--- config.mk ---
export PLATFORM = asap7
export DESIGN_NAME = uart_peripheral
export DESIGN_NICKNAME = d
export VERILOG_FILES = /design/src/rtl/uart_peripheral.sv
export SDC_FILE = /design/constraint.sdc
export NUM_CORES = 1
export LEC_CHECK = 0
export ABC_AREA = 1
export BUFFER_PORTS_ARGS = -buffer_cell BUFx2_ASAP7_75t_R
export CORE_AREA = 2 2 13.4 13.6
export CORNER = BC
export DETAILED_ROUTE_END_ITERATION = 10
export DIE_AREA = 0 0 15.4 15.6
export HOLD_SLACK_MARGIN = 10.0
export PLACE_DENSITY_LB_ADDON = 0.2
export SYNTH_ARGS = -nofsm -noshare
export SYNTH_HDL_FRONTEND = slang
export SYNTH_SLANG_ARGS = --single-unit
--- constraint.sdc ---
# times in ps, capacitances in fF
create_clock -name clk -period 210 [get_ports clk]
set_input_delay 10.5 -clock clk [delete_from_list [all_inputs] [get_ports clk]]
set_output_delay 10.5 -clock clk [all_outputs]
set_load 2 [all_outputs]
--- src/rtl/uart_peripheral.sv ---
// uart_peripheral: byte-wide UART behind the memory controller's register window.
// A write strobe starts a transmit frame on tx_pin. Received bytes are held in
// rx_byte and presented on uart_rddata, and uart_rx_flag shows that one is pending.
// Optional feature macro: UART_PARITY_EN adds an even-parity bit to both directions.
// With the macro undefined, the framing is 8N1.
module uart_peripheral #(
    parameter int CLK_FREQ = 50_000_000,
    parameter int BAUD     = 115_200
) (
    input  logic        clk,
    input  logic        rst,
    input  logic [31:0] tx_data,
    input  logic        uart_tx_send,
    input  logic        uart_rx_clear,
    input  logic        rx_pin,
    output logic        tx_pin,
    output logic [31:0] uart_rddata,
    output logic        uart_rx_flag,
    output logic        uart_busy,
    output logic        rx_error
);

    localparam int CLKS_PER_BIT = CLK_FREQ / BAUD;
    localparam int CNT_W        = $clog2(CLKS_PER_BIT);
    localparam logic [CNT_W-1:0] BIT_LAST  = CNT_W'(CLKS_PER_BIT - 1);
    localparam logic [CNT_W-1:0] HALF_LAST = CNT_W'(CLKS_PER_BIT / 2 - 1);

    // Fewer than four clocks per bit leaves no room for mid-bit sampling.
    generate
        if (CLKS_PER_BIT < 4) begin : g_bad_baud
            $error("uart_peripheral: CLKS_PER_BIT must be at least 4");
        end
    endgenerate

    typedef enum logic [2:0] {
        TX_IDLE, TX_START, TX_DATA, TX_PARITY, TX_STOP
    } tx_state_t;

    typedef enum logic [2:0] {
        RX_IDLE, RX_START, RX_DATA, RX_PARITY, RX_STOP, RX_WAIT_HIGH
    } rx_state_t;

    // Only the low byte of the bus word is transmitted.
    logic tx_data_unused;
    assign tx_data_unused = ^tx_data[31:8];

    tx_state_t        tx_state_q, tx_state_d;
    logic [CNT_W-1:0] tx_cnt_q, tx_cnt_d;
    logic [2:0]       tx_bit_q, tx_bit_d;
    logic [7:0]       tx_byte_q, tx_byte_d;
    logic             tx_pin_q, tx_pin_d;

    rx_state_t        rx_state_q, rx_state_d;
    logic [CNT_W-1:0] rx_cnt_q, rx_cnt_d;
    logic [2:0]       rx_bit_q, rx_bit_d;
    logic [7:0]       rx_shift_q, rx_shift_d;
    logic [7:0]       rx_byte_q, rx_byte_d;
    logic             rx_flag_q, rx_flag_d;
    logic             rx_err_q, rx_err_d;
    logic             rx_meta_q, rx_sync_q;
`ifdef UART_PARITY_EN
    logic             rx_par_ok_q, rx_par_ok_d;
`endif

    // Transmitter state register. tx_pin is a flop so that the line is glitch-free
    // and goes back to idle-high as soon as reset is asserted.
    always_ff @(posedge clk or negedge rst) begin
        if (!rst) begin
            tx_state_q <= TX_IDLE;
            tx_cnt_q   <= '0;
            tx_bit_q   <= '0;
            tx_byte_q  <= '0;
            tx_pin_q   <= 1'b1;
        end else begin
            tx_state_q <= tx_state_d;
            tx_cnt_q   <= tx_cnt_d;
            tx_bit_q   <= tx_bit_d;
            tx_byte_q  <= tx_byte_d;
            tx_pin_q   <= tx_pin_d;
        end
    end

    // Transmitter next state. The value of the next bit is computed one edge
    // ahead, so every bit appears on tx_pin for exactly CLKS_PER_BIT cycles.
    always_comb begin
        tx_state_d = tx_state_q;
        tx_cnt_d   = tx_cnt_q;
        tx_bit_d   = tx_bit_q;
        tx_byte_d  = tx_byte_q;
        tx_pin_d   = tx_pin_q;
        case (tx_state_q)
            TX_IDLE: begin
                tx_pin_d = 1'b1;
                if (uart_tx_send) begin
                    tx_byte_d  = tx_data[7:0];
                    tx_state_d = TX_START;
                    tx_cnt_d   = '0;
                    tx_pin_d   = 1'b0;
                end
            end
            TX_START: begin
                if (tx_cnt_q == BIT_LAST) begin
                    tx_cnt_d   = '0;
                    tx_bit_d   = '0;
                    tx_state_d = TX_DATA;
                    tx_pin_d   = tx_byte_q[0];
                end else begin
                    tx_cnt_d = tx_cnt_q + 1'b1;
                end
            end
            TX_DATA: begin
                if (tx_cnt_q == BIT_LAST) begin
                    tx_cnt_d = '0;
                    if (tx_bit_q == 3'd7) begin
`ifdef UART_PARITY_EN
                        tx_state_d = TX_PARITY;
                        tx_pin_d   = ^tx_byte_q;
`else
                        tx_state_d = TX_STOP;
                        tx_pin_d   = 1'b1;
`endif
                    end else begin
                        tx_bit_d = tx_bit_q + 3'd1;
                        tx_pin_d = tx_byte_q[tx_bit_q + 3'd1];
                    end
                end else begin
                    tx_cnt_d = tx_cnt_q + 1'b1;
                end
            end
`ifdef UART_PARITY_EN
            TX_PARITY: begin
                if (tx_cnt_q == BIT_LAST) begin
                    tx_cnt_d   = '0;
                    tx_state_d = TX_STOP;
                    tx_pin_d   = 1'b1;
                end else begin
                    tx_cnt_d = tx_cnt_q + 1'b1;
                end
            end
`endif
            TX_STOP: begin
                tx_pin_d = 1'b1;
                if (tx_cnt_q == BIT_LAST) begin
                    tx_cnt_d   = '0;
                    tx_state_d = TX_IDLE;
                end else begin
                    tx_cnt_d = tx_cnt_q + 1'b1;
                end
            end
            default: begin
                tx_state_d = TX_IDLE;
                tx_cnt_d   = '0;
                tx_pin_d   = 1'b1;
            end
        endcase
    end

    // Two-flop synchronizer for the asynchronous serial input. It resets to the idle level.
    always_ff @(posedge clk or negedge rst) begin
        if (!rst) begin
            rx_meta_q <= 1'b1;
            rx_sync_q <= 1'b1;
        end else begin
            rx_meta_q <= rx_pin;
            rx_sync_q <= rx_meta_q;
        end
    end

    // Receiver state register, together with the held byte and the pending flag.
    always_ff @(posedge clk or negedge rst) begin
        if (!rst) begin
            rx_state_q <= RX_IDLE;
            rx_cnt_q   <= '0;
            rx_bit_q   <= '0;
            rx_shift_q <= '0;
            rx_byte_q  <= '0;
            rx_flag_q  <= 1'b0;
            rx_err_q   <= 1'b0;
`ifdef UART_PARITY_EN
            rx_par_ok_q <= 1'b0;
`endif
        end else begin
            rx_state_q <= rx_state_d;
            rx_cnt_q   <= rx_cnt_d;
            rx_bit_q   <= rx_bit_d;
            rx_shift_q <= rx_shift_d;
            rx_byte_q  <= rx_byte_d;
            rx_flag_q  <= rx_flag_d;
            rx_err_q   <= rx_err_d;
`ifdef UART_PARITY_EN
            rx_par_ok_q <= rx_par_ok_d;
`endif
        end
    end

    // Receiver next state. A read-clear is applied first, so that a byte that
    // completes on the same edge sets the flag again.
    always_comb begin
        rx_state_d = rx_state_q;
        rx_cnt_d   = rx_cnt_q;
        rx_bit_d   = rx_bit_q;
        rx_shift_d = rx_shift_q;
        rx_byte_d  = rx_byte_q;
        rx_flag_d  = rx_flag_q;
        rx_err_d   = 1'b0;
`ifdef UART_PARITY_EN
        rx_par_ok_d = rx_par_ok_q;
`endif
        if (uart_rx_clear) begin
            rx_flag_d = 1'b0;
        end
        case (rx_state_q)
            RX_IDLE: begin
                if (!rx_sync_q) begin
                    rx_state_d = RX_START;
                    rx_cnt_d   = '0;
                end
            end
            RX_START: begin
                if (rx_cnt_q == HALF_LAST) begin
                    rx_cnt_d = '0;
                    rx_bit_d = '0;
                    rx_state_d = rx_sync_q ? RX_IDLE : RX_DATA;
                end else begin
                    rx_cnt_d = rx_cnt_q + 1'b1;
                end
            end
            RX_DATA: begin
                if (rx_cnt_q == BIT_LAST) begin
                    rx_cnt_d   = '0;
                    rx_shift_d = {rx_sync_q, rx_shift_q[7:1]};
                    if (rx_bit_q == 3'd7) begin
`ifdef UART_PARITY_EN
                        rx_state_d = RX_PARITY;
`else
                        rx_state_d = RX_STOP;
`endif
                    end else begin
                        rx_bit_d = rx_bit_q + 3'd1;
                    end
                end else begin
                    rx_cnt_d = rx_cnt_q + 1'b1;
                end
            end
`ifdef UART_PARITY_EN
            RX_PARITY: begin
                if (rx_cnt_q == BIT_LAST) begin
                    rx_cnt_d    = '0;
                    rx_par_ok_d = ((^rx_shift_q) == rx_sync_q);
                    rx_state_d  = RX_STOP;
                end else begin
                    rx_cnt_d = rx_cnt_q + 1'b1;
                end
            end
`endif
            RX_STOP: begin
                if (rx_cnt_q == BIT_LAST) begin
                    rx_cnt_d = '0;
                    if (rx_sync_q) begin
`ifdef UART_PARITY_EN
                        if (rx_par_ok_q) begin
                            rx_byte_d = rx_shift_q;
                            rx_flag_d = 1'b1;
                        end else begin
                            rx_err_d = 1'b1;
                        end
`else
                        rx_byte_d = rx_shift_q;
                        rx_flag_d = 1'b1;
`endif
                        rx_state_d = RX_IDLE;
                    end else begin
                        rx_err_d   = 1'b1;
                        rx_state_d = RX_WAIT_HIGH;
                    end
                end else begin
                    rx_cnt_d = rx_cnt_q + 1'b1;
                end
            end
            RX_WAIT_HIGH: begin
                if (rx_sync_q) begin
                    rx_state_d = RX_IDLE;
                end
            end
            default: begin
                rx_state_d = RX_IDLE;
                rx_cnt_d   = '0;
            end
        endcase
    end

    assign tx_pin       = tx_pin_q;
    assign uart_busy    = (tx_state_q != TX_IDLE);
    assign uart_rddata  = {24'b0, rx_byte_q};
    assign uart_rx_flag = rx_flag_q;
    assign rx_error     = rx_err_q;

endmodule

# --- Yosys cells after proc, flatten, opt, wreduce, memory -nomap -nowiden ---
# Cells that the tools add are included.
word_totals:
  ff_bits: 59
  wordCells: 104
op_classes:
  addsub: 4
  n_lt_le_gt_ge: 1
  n_eq_ne: 25
  muxes: 43
  bitwise_logic: 1
  reduce_logical: 16
op_table:
  columns: ["cell", "count"]
  rows:
  - ["$mux 3", 17]
  - ["$mux 9", 5]
  - ["$pmux 9 s4", 1]
  - ["$ne 2x2->1 const B", 13]
  - ["$add 9x1->9 const B", 2]
  - ["$eq 9x9->1 const B", 2]
  - ["$pmux 9 s2", 1]
  - ["$eq 3x3->1 const B", 5]
  - ["$pmux 3 s5", 1]
  - ["$mux 1", 12]
  - ["$pmux 3 s2", 2]
  - ["$pmux 3 s4", 1]
  - ["$eq 9x8->1 const B", 1]
  - ["$reduce_and 2->1", 4]
  - ["$reduce_and 4->1", 2]
  - ["$add 3x1->3 const B", 2]
  - ["$eq 3x1->1 const B", 2]
  - ["$eq 3x2->1 const B", 2]
  - ["$logic_not 3->1", 2]
  - ["$reduce_and 6->1", 1]
  - ["$reduce_and 5->1", 1]
  - ["$lt 3x4->1 const B", 1]
  - ["$reduce_bool 2->1", 2]
  - ["$bmux 1 s3", 1]
  - ["other kinds (7)", 7]

# --- Logic depth before layout (Yosys ltp) ---
# Gate-level depths: netlist of run 1.
depth:
  word_depth: 6
  ltp_mapped: 8

# --- Worst setup path before layout of run 1 ---
# OpenSTA, ideal clock, no wires.
synth_timing:
  path_type: "reg-to-reg"
  start: "reg tx_state_q[1]"
  end: "reg tx_cnt_q[4]"
  setup_ps: 14.8
  t_arrival_ps: 172.5
  required_time_ps: 195.2
  path_slack_ps: 22.7
  path_stages_with_launch: 8
  synth_period_minus_slack_ps: 187.3
  path_cell_list: "DFFASRHQNx1 -> INVx1 -> AND3x2 -> NOR2x2 -> NAND2x2 -> OAI21x1 -> INVx3 -> AND3x2"
synth_between:
  elab_chain_cells: 3
synth_rtl:
  columns: ["item", "line_no", "text"]
  rows:
  - ["start: declaration", "47", "tx_state_t tx_state_q, tx_state_d;"]
  - ["start signal: assignment", "75", "tx_state_q <= tx_state_d;"]
  - ["$eq 3x3->1, or another cell as far along", "91", "case (tx_state_q)"]
  - ["$reduce_or 3->1 (no source line)", null, null]
  - ["$pmux 9 s2", "91", null]
  - ["end signal: assignment", "76", "tx_cnt_q <= tx_cnt_d;"]
  - ["end: declaration", "48", "logic [CNT_W-1:0] tx_cnt_q, tx_cnt_d;"]
# Parallel ways exist; a longest one is shown, timed or not.
# A chain may end at the register's enable or synchronous reset.

# --- Worst setup path after layout of run 1 ---
layout_timing:
  start: "reg tx_state_q[2]"
  end: "reg tx_byte_q[0]"
layout_between:
  elab_chain_cells: 2
layout_rtl:
  columns: ["item", "line_no", "text"]
  rows:
  - ["$logic_not 3->1", "91", null]
  - ["$reduce_and 2->1 (no source line)", null, null]
  - ["end signal: assignment", "78", "tx_byte_q <= tx_byte_d;"]
  - ["end: declaration", "50", "logic [7:0] tx_byte_q, tx_byte_d;"]
# Every way passes these cells.

==> results of run 1 <==
final cells by class:
type                            count  share of cell area, %
Inverter                           55                   4.12
Sequential cell                    59                   35.7
Tap cell                           84                   3.91
Clock buffer                       12                   2.58
Clock inverter                      3                  0.349
Multi-Input combinational cell    214                   36.5
Tie cell                           83                   5.79
Timing Repair Buffer               90                   11.1
worst max-delay path, stage by stage, from the launching register on:
cell	delay, ps
DFFASRHQNx1	53
INVx1	19
NOR2x2	14
BUFx3	20
AND2x2	24
INVx1	21
AO21x1	18
BUFx2	13
stage by stage:
stage               setup WS, ps  std cells  power [mW]
CTS                         9.04        595        1.23
global route                4.68        600        1.28
global placement            19.2        535       0.818
finish                      11.4        600        1.23
floorplan                   22.7        441       0.745
detailed placement          18.6        535       0.819
timing repair:
item / 4_1_cts / 5_1_grt
hold buffers: 45 / 0
endpoints found under the setup margin: 0 / 1
hold endpoints to repair: 44 / 0
setup buffers: 0 / 5
kinds of logic (layout without fill, tap and decap cells):
logic type / count (synthesis) / count (layout) / share of synthesized area [%]
buffers and inverters: 85 / 160 / 9.73
AO/OA/AOI/OAI: 68 / 68 / 14.8
flip-flops: 59 / 59 / 44.5
AND/OR/NAND/NOR: 135 / 135 / 27.3
XOR/XNOR: 11 / 11 / 3.51
other: 2 / 83 / 0.174
report_power, final:
group / total [mW] / internal (mW) / switching (mW)
clock: 0.362 / 0.205 / 0.158
combinational: 0.471 / 0.209 / 0.262
sequential: 0.394 / 0.358 / 0.0361
flip-flops by register name, summed over array words and instances (netlist names), 3 cells and up:
| name | cells |
|---|---|
| rx_bit_q | 3 |
| rx_cnt_q | 9 |
| tx_state_q | 3 |
| rx_state_q | 3 |
| tx_byte_q | 8 |
| tx_cnt_q | 9 |
| rx_shift_q | 8 |
| tx_bit_q | 3 |
| rx_byte_q | 8 |
per-layer routing:
| layer | routed length, um | global-route usage (%) |
|---|---|---|
| M5 | 36 | 1.93 |
| M4 | 53 | 1.35 |
| M2 | 371 | 10.5 |
| M3 | 400 | 8.63 |
| M7 | 0 | 0 |
| M6 | 0 | 0 |
cell usage in the layout, fill, tap and decap left out, types with 4 or more instances in the layout:
master,instances
INVx3,4
TIELOx1,24
AND3x2,4
INVx1,49
NAND2x1,27
OAI22x1,5
NAND2x2,5
TIEHIx1,59
AND2x2,7
AND3x1,28
BUFx3,20
XOR2x2,9
OAI21x1,19
DFFASRHQNx1,59
BUFx4,9
OA21x2,6
OR2x2,4
AO21x1,22
NOR2x1,31
BUFx2,69
NOR2x2,9
NAND3x1,8
AOI21x1,12
synthesized netlist by cell type, types with 5 or more instances:
master / count / area [um^2]
DFFASRHQNx1: 59 / 22.4
INVx1: 49 / 2.14
NOR2x1: 31 / 2.71
AND3x1: 28 / 2.45
BUFx2: 28 / 2.04
NAND2x1: 27 / 2.36
AO21x1: 22 / 1.92
OAI21x1: 19 / 2.22
AOI21x1: 12 / 1.40
NOR2x2: 9 / 1.31
XOR2x2: 9 / 1.44
NAND3x1: 8 / 1.28
AND2x2: 7 / 0.612
OA21x2: 6 / 0.612
NAND2x2: 5 / 0.729
OAI22x1: 5 / 0.729
worst min path at each step:
stage                                          end  slack, ps  depth (start not counted)
after floorplan                rx_meta_q$_DFF_PN1_        -15                          0
after global placement         rx_meta_q$_DFF_PN1_         12                          1
after detailed placement       rx_meta_q$_DFF_PN1_         12                          1
after CTS                 tx_byte_q[2]$_DFFE_PN0P_         10                          5
after global routing      tx_byte_q[6]$_DFFE_PN0P_         11                          5
final                     tx_byte_q[2]$_DFFE_PN0P_         12                          5
==> out/results.ini, run 1 <==
[sta]
fmaxAchievable_mhz=5030
hold_violations=0
finalClockSkew_ps=2.56
grt_setup_unrepaired=no
period_needed_ps=199
fin_hold_ws_ps=12.4
headroom_to_the_max_slew_limit_pct=67.4
worstMarginPinSlew_ps=104
setup_tns_final_ps=0
finalMaxSlewViolations=0
period_share_pct=94.6
setup-violations-final=0

[final_layout]
nFillCells=727
area_of_all_placed_cells_without_fillers_um2=62.7
multi_input_area_um2=22.9
drive_gt1_share_pct=31.8
antenna_cells_inserted=0
fin_util_pct=48.7
nets=549
syn2layout_area_growth_pct=24.8
ff_latch_area_um2=22.4

[global_routing]
global_route_wire_length_before_repair_um=1480
grt_overflow_total=0
first_global_vias=3212
gr-usage-all-layers_pct=4.58
grt_start_max_net_pins=31

[run]
maxCapViolCount=0

[min_path]
timing.hold.worst.class=input port to flop
timing.hold.worst.start=tx_data[2]

[clock_tree]
number_of_clock_buffers_inserted_by_tritoncts=9
tritoncts=built
h-tree-depth=3
insertion_delay_ps=45
cts_resized=0
cts-root-to-sink-buffers=2
cts.sinks=59
clk_pin_slew_worst_paths_ps=15
cts_root_buffer=BUFx4

[place]
routabilityCongestion=0.535
portBuffers=24
place.detailed.hpwl_um=644
detailed_place.area_um2=57.1

[floorplanning]
fp.dieArea_um2=240
start_util_pct=39.0
fp-row-count=42
top_level_ports=73
floorplan.die.height_um=15.6
x_dimension_of_the_die_um=15.4
floorplan.core_area_um2=129

[setup_path]
timing_worst_setup_path_type=flop to flop
timing.critical_path.from_type=flop
cp_required_ps=241
r2r.worst_path.cells=7
reg2reg_to=tx_byte_q[0]$_DFFE_PN0P_
critPathArrivalTime_ps=230
worst_setup_path_startpoint=tx_state_q[2]$_DFFE_PN0P_
setup.reg_to_reg.worst_slack_ps=11
r2r_start=tx_state_q[2]$_DFFE_PN0P_
critPathMaxFanout=8
worst_setup_path_end_kind=flop
critical_path.endpoint=tx_byte_q[0]$_DFFE_PN0P_

[yosys]
synth_seq_area_share_pct=44.5
async_flop_share_pct=100
postSynthRegisterBits=59
syn_inst=360
synth_top_flop_cell=DFFASRHQNx1
syn_area_um2=50.2
yosysWarnings=1
netlist-cell-type-count=39
avgSynthCellArea_um2=0.139

[route]
final_antenna_net_count=0
avgViaCountPerCell=5.50
initialDrtViolationCount=47
routed_wire_length_per_instance_um=1.44
drt_first_pass_iters=3
detailroute.via_count=3301
drt_wl_total_um=862
detail_route.drc_violations=0

[power]
worst_ir_drop_vdd_mv=4.55
power.density_nw_per_um2=19600
cellLeakagePower_nw=32.1

[run_status]
status=finished clean

(Power assumes the default switching activity.)
==> run 2: changes to the inputs <==
--- a/config.mk
+++ b/config.mk
@@ -13,6 +13,7 @@
 export DIE_AREA = 0 0 15.4 15.6
 export HOLD_SLACK_MARGIN = 10.0
 export PLACE_DENSITY_LB_ADDON = 0.2
+export SETUP_SLACK_MARGIN = 30.0
 export SYNTH_ARGS = -nofsm -noshare
 export SYNTH_HDL_FRONTEND = slang
 export SYNTH_SLANG_ARGS = --single-unit
==> run 2 against run 1 <==
- sequential power about the same
- critical path depth up 1
- design area up 5.5%
- sequential share of layout area down 1.9 points
- via count up 6.0%
- critical endpoint is now rx_bit_q[1]$_DFFE_PN0P_
==> out/results.ini, run 2 (synthesis gave the netlist of run 1 again) <==
[route]
drt_wl_total_um=958  ; +11%
final_antenna_net_count=0  ; unchanged
detailroute.via_count=3499  ; +6.0%
avgViaCountPerCell=5.55  ; +0.79%
detail_route.drc_violations=0  ; unchanged
m2Wirelength_um=400  ; +7.8%
drt_first_pass_iters=4  ; +1
initialDrtViolationCount=46  ; -2.1%
wl_m4_um=48  ; -9.4%
m3_length_um=475  ; +19%
routed_wire_length_per_instance_um=1.52  ; +5.7%

[clock_tree]
clk_pin_slew_worst_paths_ps=16  ; about the same
number_of_clock_buffers_inserted_by_tritoncts=9  ; unchanged
tritoncts=built
insertion_delay_ps=47  ; +2 ps
h-tree-depth=3  ; unchanged
cts_root_buffer=BUFx4
cts-root-to-sink-buffers=2  ; unchanged
cts.sinks=59  ; unchanged

[final_layout]
largest_regs=rx_cnt_q: 9 flops, tx_cnt_q: 9 flops
nets=579  ; +5.5%
drive_gt1_share_pct=37.8  ; +6.1 points
ff_latch_area_um2=22.4  ; unchanged
final_cells=631  ; +5.2%
multi_input_area_um2=23.8  ; +4.0%
final_common_cell=BUFx2
syn2layout_area_growth_pct=31.6
antenna_cells_inserted=0  ; unchanged
nFillCells=706  ; -2.9%
fin_util_pct=51.4  ; +2.7 points
top_library_cells_by_usage_in_the_layout_fill_and_taps_aside=BUFx2, DFFASRHQNx1, TIEHIx1

[sta]
finalMaxSlewViolations=0  ; unchanged
finalClockSkew_ps=3.32  ; +0.758 ps
worstMarginPinSlew_ps=76.0  ; -28.3 ps
period_share_pct=89.4  ; -5.2 points
grt_setup_unrepaired=yes
period_needed_ps=188  ; -10.9 ps
setup_tns_final_ps=0  ; unchanged
setup-violations-final=0  ; unchanged
hold_violations=0  ; unchanged
headroom_to_the_max_slew_limit_pct=76.2  ; +8.9 points
fin_hold_ws_ps=12.3  ; -0.134 ps
fmaxAchievable_mhz=5330  ; +5.8%

[setup_path]
timing.critical_path.from_type=flop
timing_worst_setup_path_type=flop to flop
critPathMaxFanout=5  ; -3
cp_top_family=simple AND/OR/NAND/NOR gates
timing.critical_path.slowest_cell_delay_ps=59  ; +6 ps
worst_setup_path_end_kind=flop
crit_path_cell_trace=NAND2x1 -> NOR2x1 -> NAND2x1 -> OAI21x1 -> NAND2x2 -> NOR2x2 -> OR2x2 -> NAND2x1
critical-path-slowest-cell=DFFASRHQNx1
cp_required_ps=243  ; +2 ps
setup.reg_to_reg.worst_slack_ps=22  ; +11 ps
critPathArrivalTime_ps=221  ; -9 ps
crit_top_cell=NAND2x1
timing.critical_path.buf_inv=0  ; -4

[place]
portBuffers=24  ; unchanged
place.detailed.hpwl_um=653  ; +1.3%
routabilityCongestion=0.551  ; +3.0%
number_of_cells_in_the_design_after_placement=531  ; -0.75%

[floorplanning]
top_level_ports=73  ; unchanged
start_util_pct=39.0  ; unchanged
floorplan.die.height_um=15.6  ; unchanged
x_dimension_of_the_die_um=15.4  ; unchanged
fp-row-count=42  ; unchanged
fp.dieArea_um2=240  ; unchanged
floorplan.core_area_um2=129  ; unchanged

[power]
power.density_nw_per_um2=19700  ; +0.72%
worst_ir_drop_vdd_mv=6.34  ; +39%
cellLeakagePower_nw=36.2  ; +13%

[global_routing]
grt_start_max_net_pins=21  ; -32%
first_global_vias=3362  ; +4.7%
global_route_wire_length_before_repair_um=1570  ; +6.3%
grt_overflow_total=0  ; unchanged
gr-usage-all-layers_pct=4.89  ; +0.31 points

[run_status]
status=finished clean

[run]
maxCapViolCount=0  ; unchanged

[min_path]
timing.hold.worst.class=input port to flop

[run 2: through the flow]
step | setup slack (ps) | area, um^2 | power [mW]
floorplan | 24.1 | 53.9 | 0.751
global placement | 17.0 | 56.8 | 0.804
detailed placement | 17.0 | 56.8 | 0.806
CTS | 21.5 | 64.5 | 1.24
global route | 16.4 | 66.1 | 1.35
finish | 22.3 | 66.1 | 1.30
[run 2: what timing repair did]
| item | CTS | global route |
|---|---|---|
| hold endpoints to repair | 31 | 0 |
| gates cloned | 2 | 1 |
| endpoints found under the setup margin | 37 | 41 |
| setup buffers | 29 | 14 |
| resized for setup | 13 | 8 |
| hold buffers | 38 | 0 |
| pin swaps | 22 | 28 |
[run 2: power breakdown]
group | total [mW] | leakage (nW) | switching (mW) | internal, mW
sequential | 0.393 | 6.20 | 0.0360 | 0.357
clock | 0.327 | 1.24 | 0.177 | 0.149
combinational | 0.584 | 28.7 | 0.294 | 0.290
[run 2: final timing paths]
path	from	endpoint	depth (start not counted)
worst max register to register	rx_cnt_q[0]$_DFFE_PN0P_	rx_bit_q[1]$_DFFE_PN0P_	8
worst max-delay path	rx_cnt_q[0]$_DFFE_PN0P_	rx_bit_q[1]$_DFFE_PN0P_	8
max in group asynchronous	rst	tx_pin$_DFFE_PN1P_	5
min in group asynchronous	rst	rx_cnt_q[8]$_DFFE_PN0P_	5
worst min-delay path	tx_data[2]	tx_byte_q[2]$_DFFE_PN0P_	5
worst min register to register	rx_meta_q$_DFF_PN1_	rx_sync_q$_DFF_PN1_	1
[run 2: layout make-up]
| type | count | share of cell area (%) |
|---|---|---|
| sequential | 59 | 33.8 |
| clock inverter | 6 | 0.706 |
| clock buffer | 10 | 1.74 |
| tie | 83 | 5.49 |
| multi-input combinational | 217 | 36.0 |
| inverter | 55 | 4.10 |
| timing repair buffer | 117 | 14.4 |
| tap | 84 | 3.71 |
[run 2: worst reg2reg max path, stage by stage, from the launching register on]
cell	delay, ps
DFFASRHQNx1	59
NAND2x1	20
NOR2x1	10
NAND2x1	10
OAI21x1	13
NAND2x2	22
NOR2x2	15
OR2x2	19
NAND2x1	7
[run 2: routing by layer]
| metal | share of wire [%] | track usage (%) |
|---|---|---|
| M6 | 0 | 0 |
| M2 | 42 | 10.9 |
| M3 | 50 | 9.63 |
| M4 | 5.0 | 1.12 |
| M5 | 3.5 | 2.20 |
| M7 | 0 | 0 |
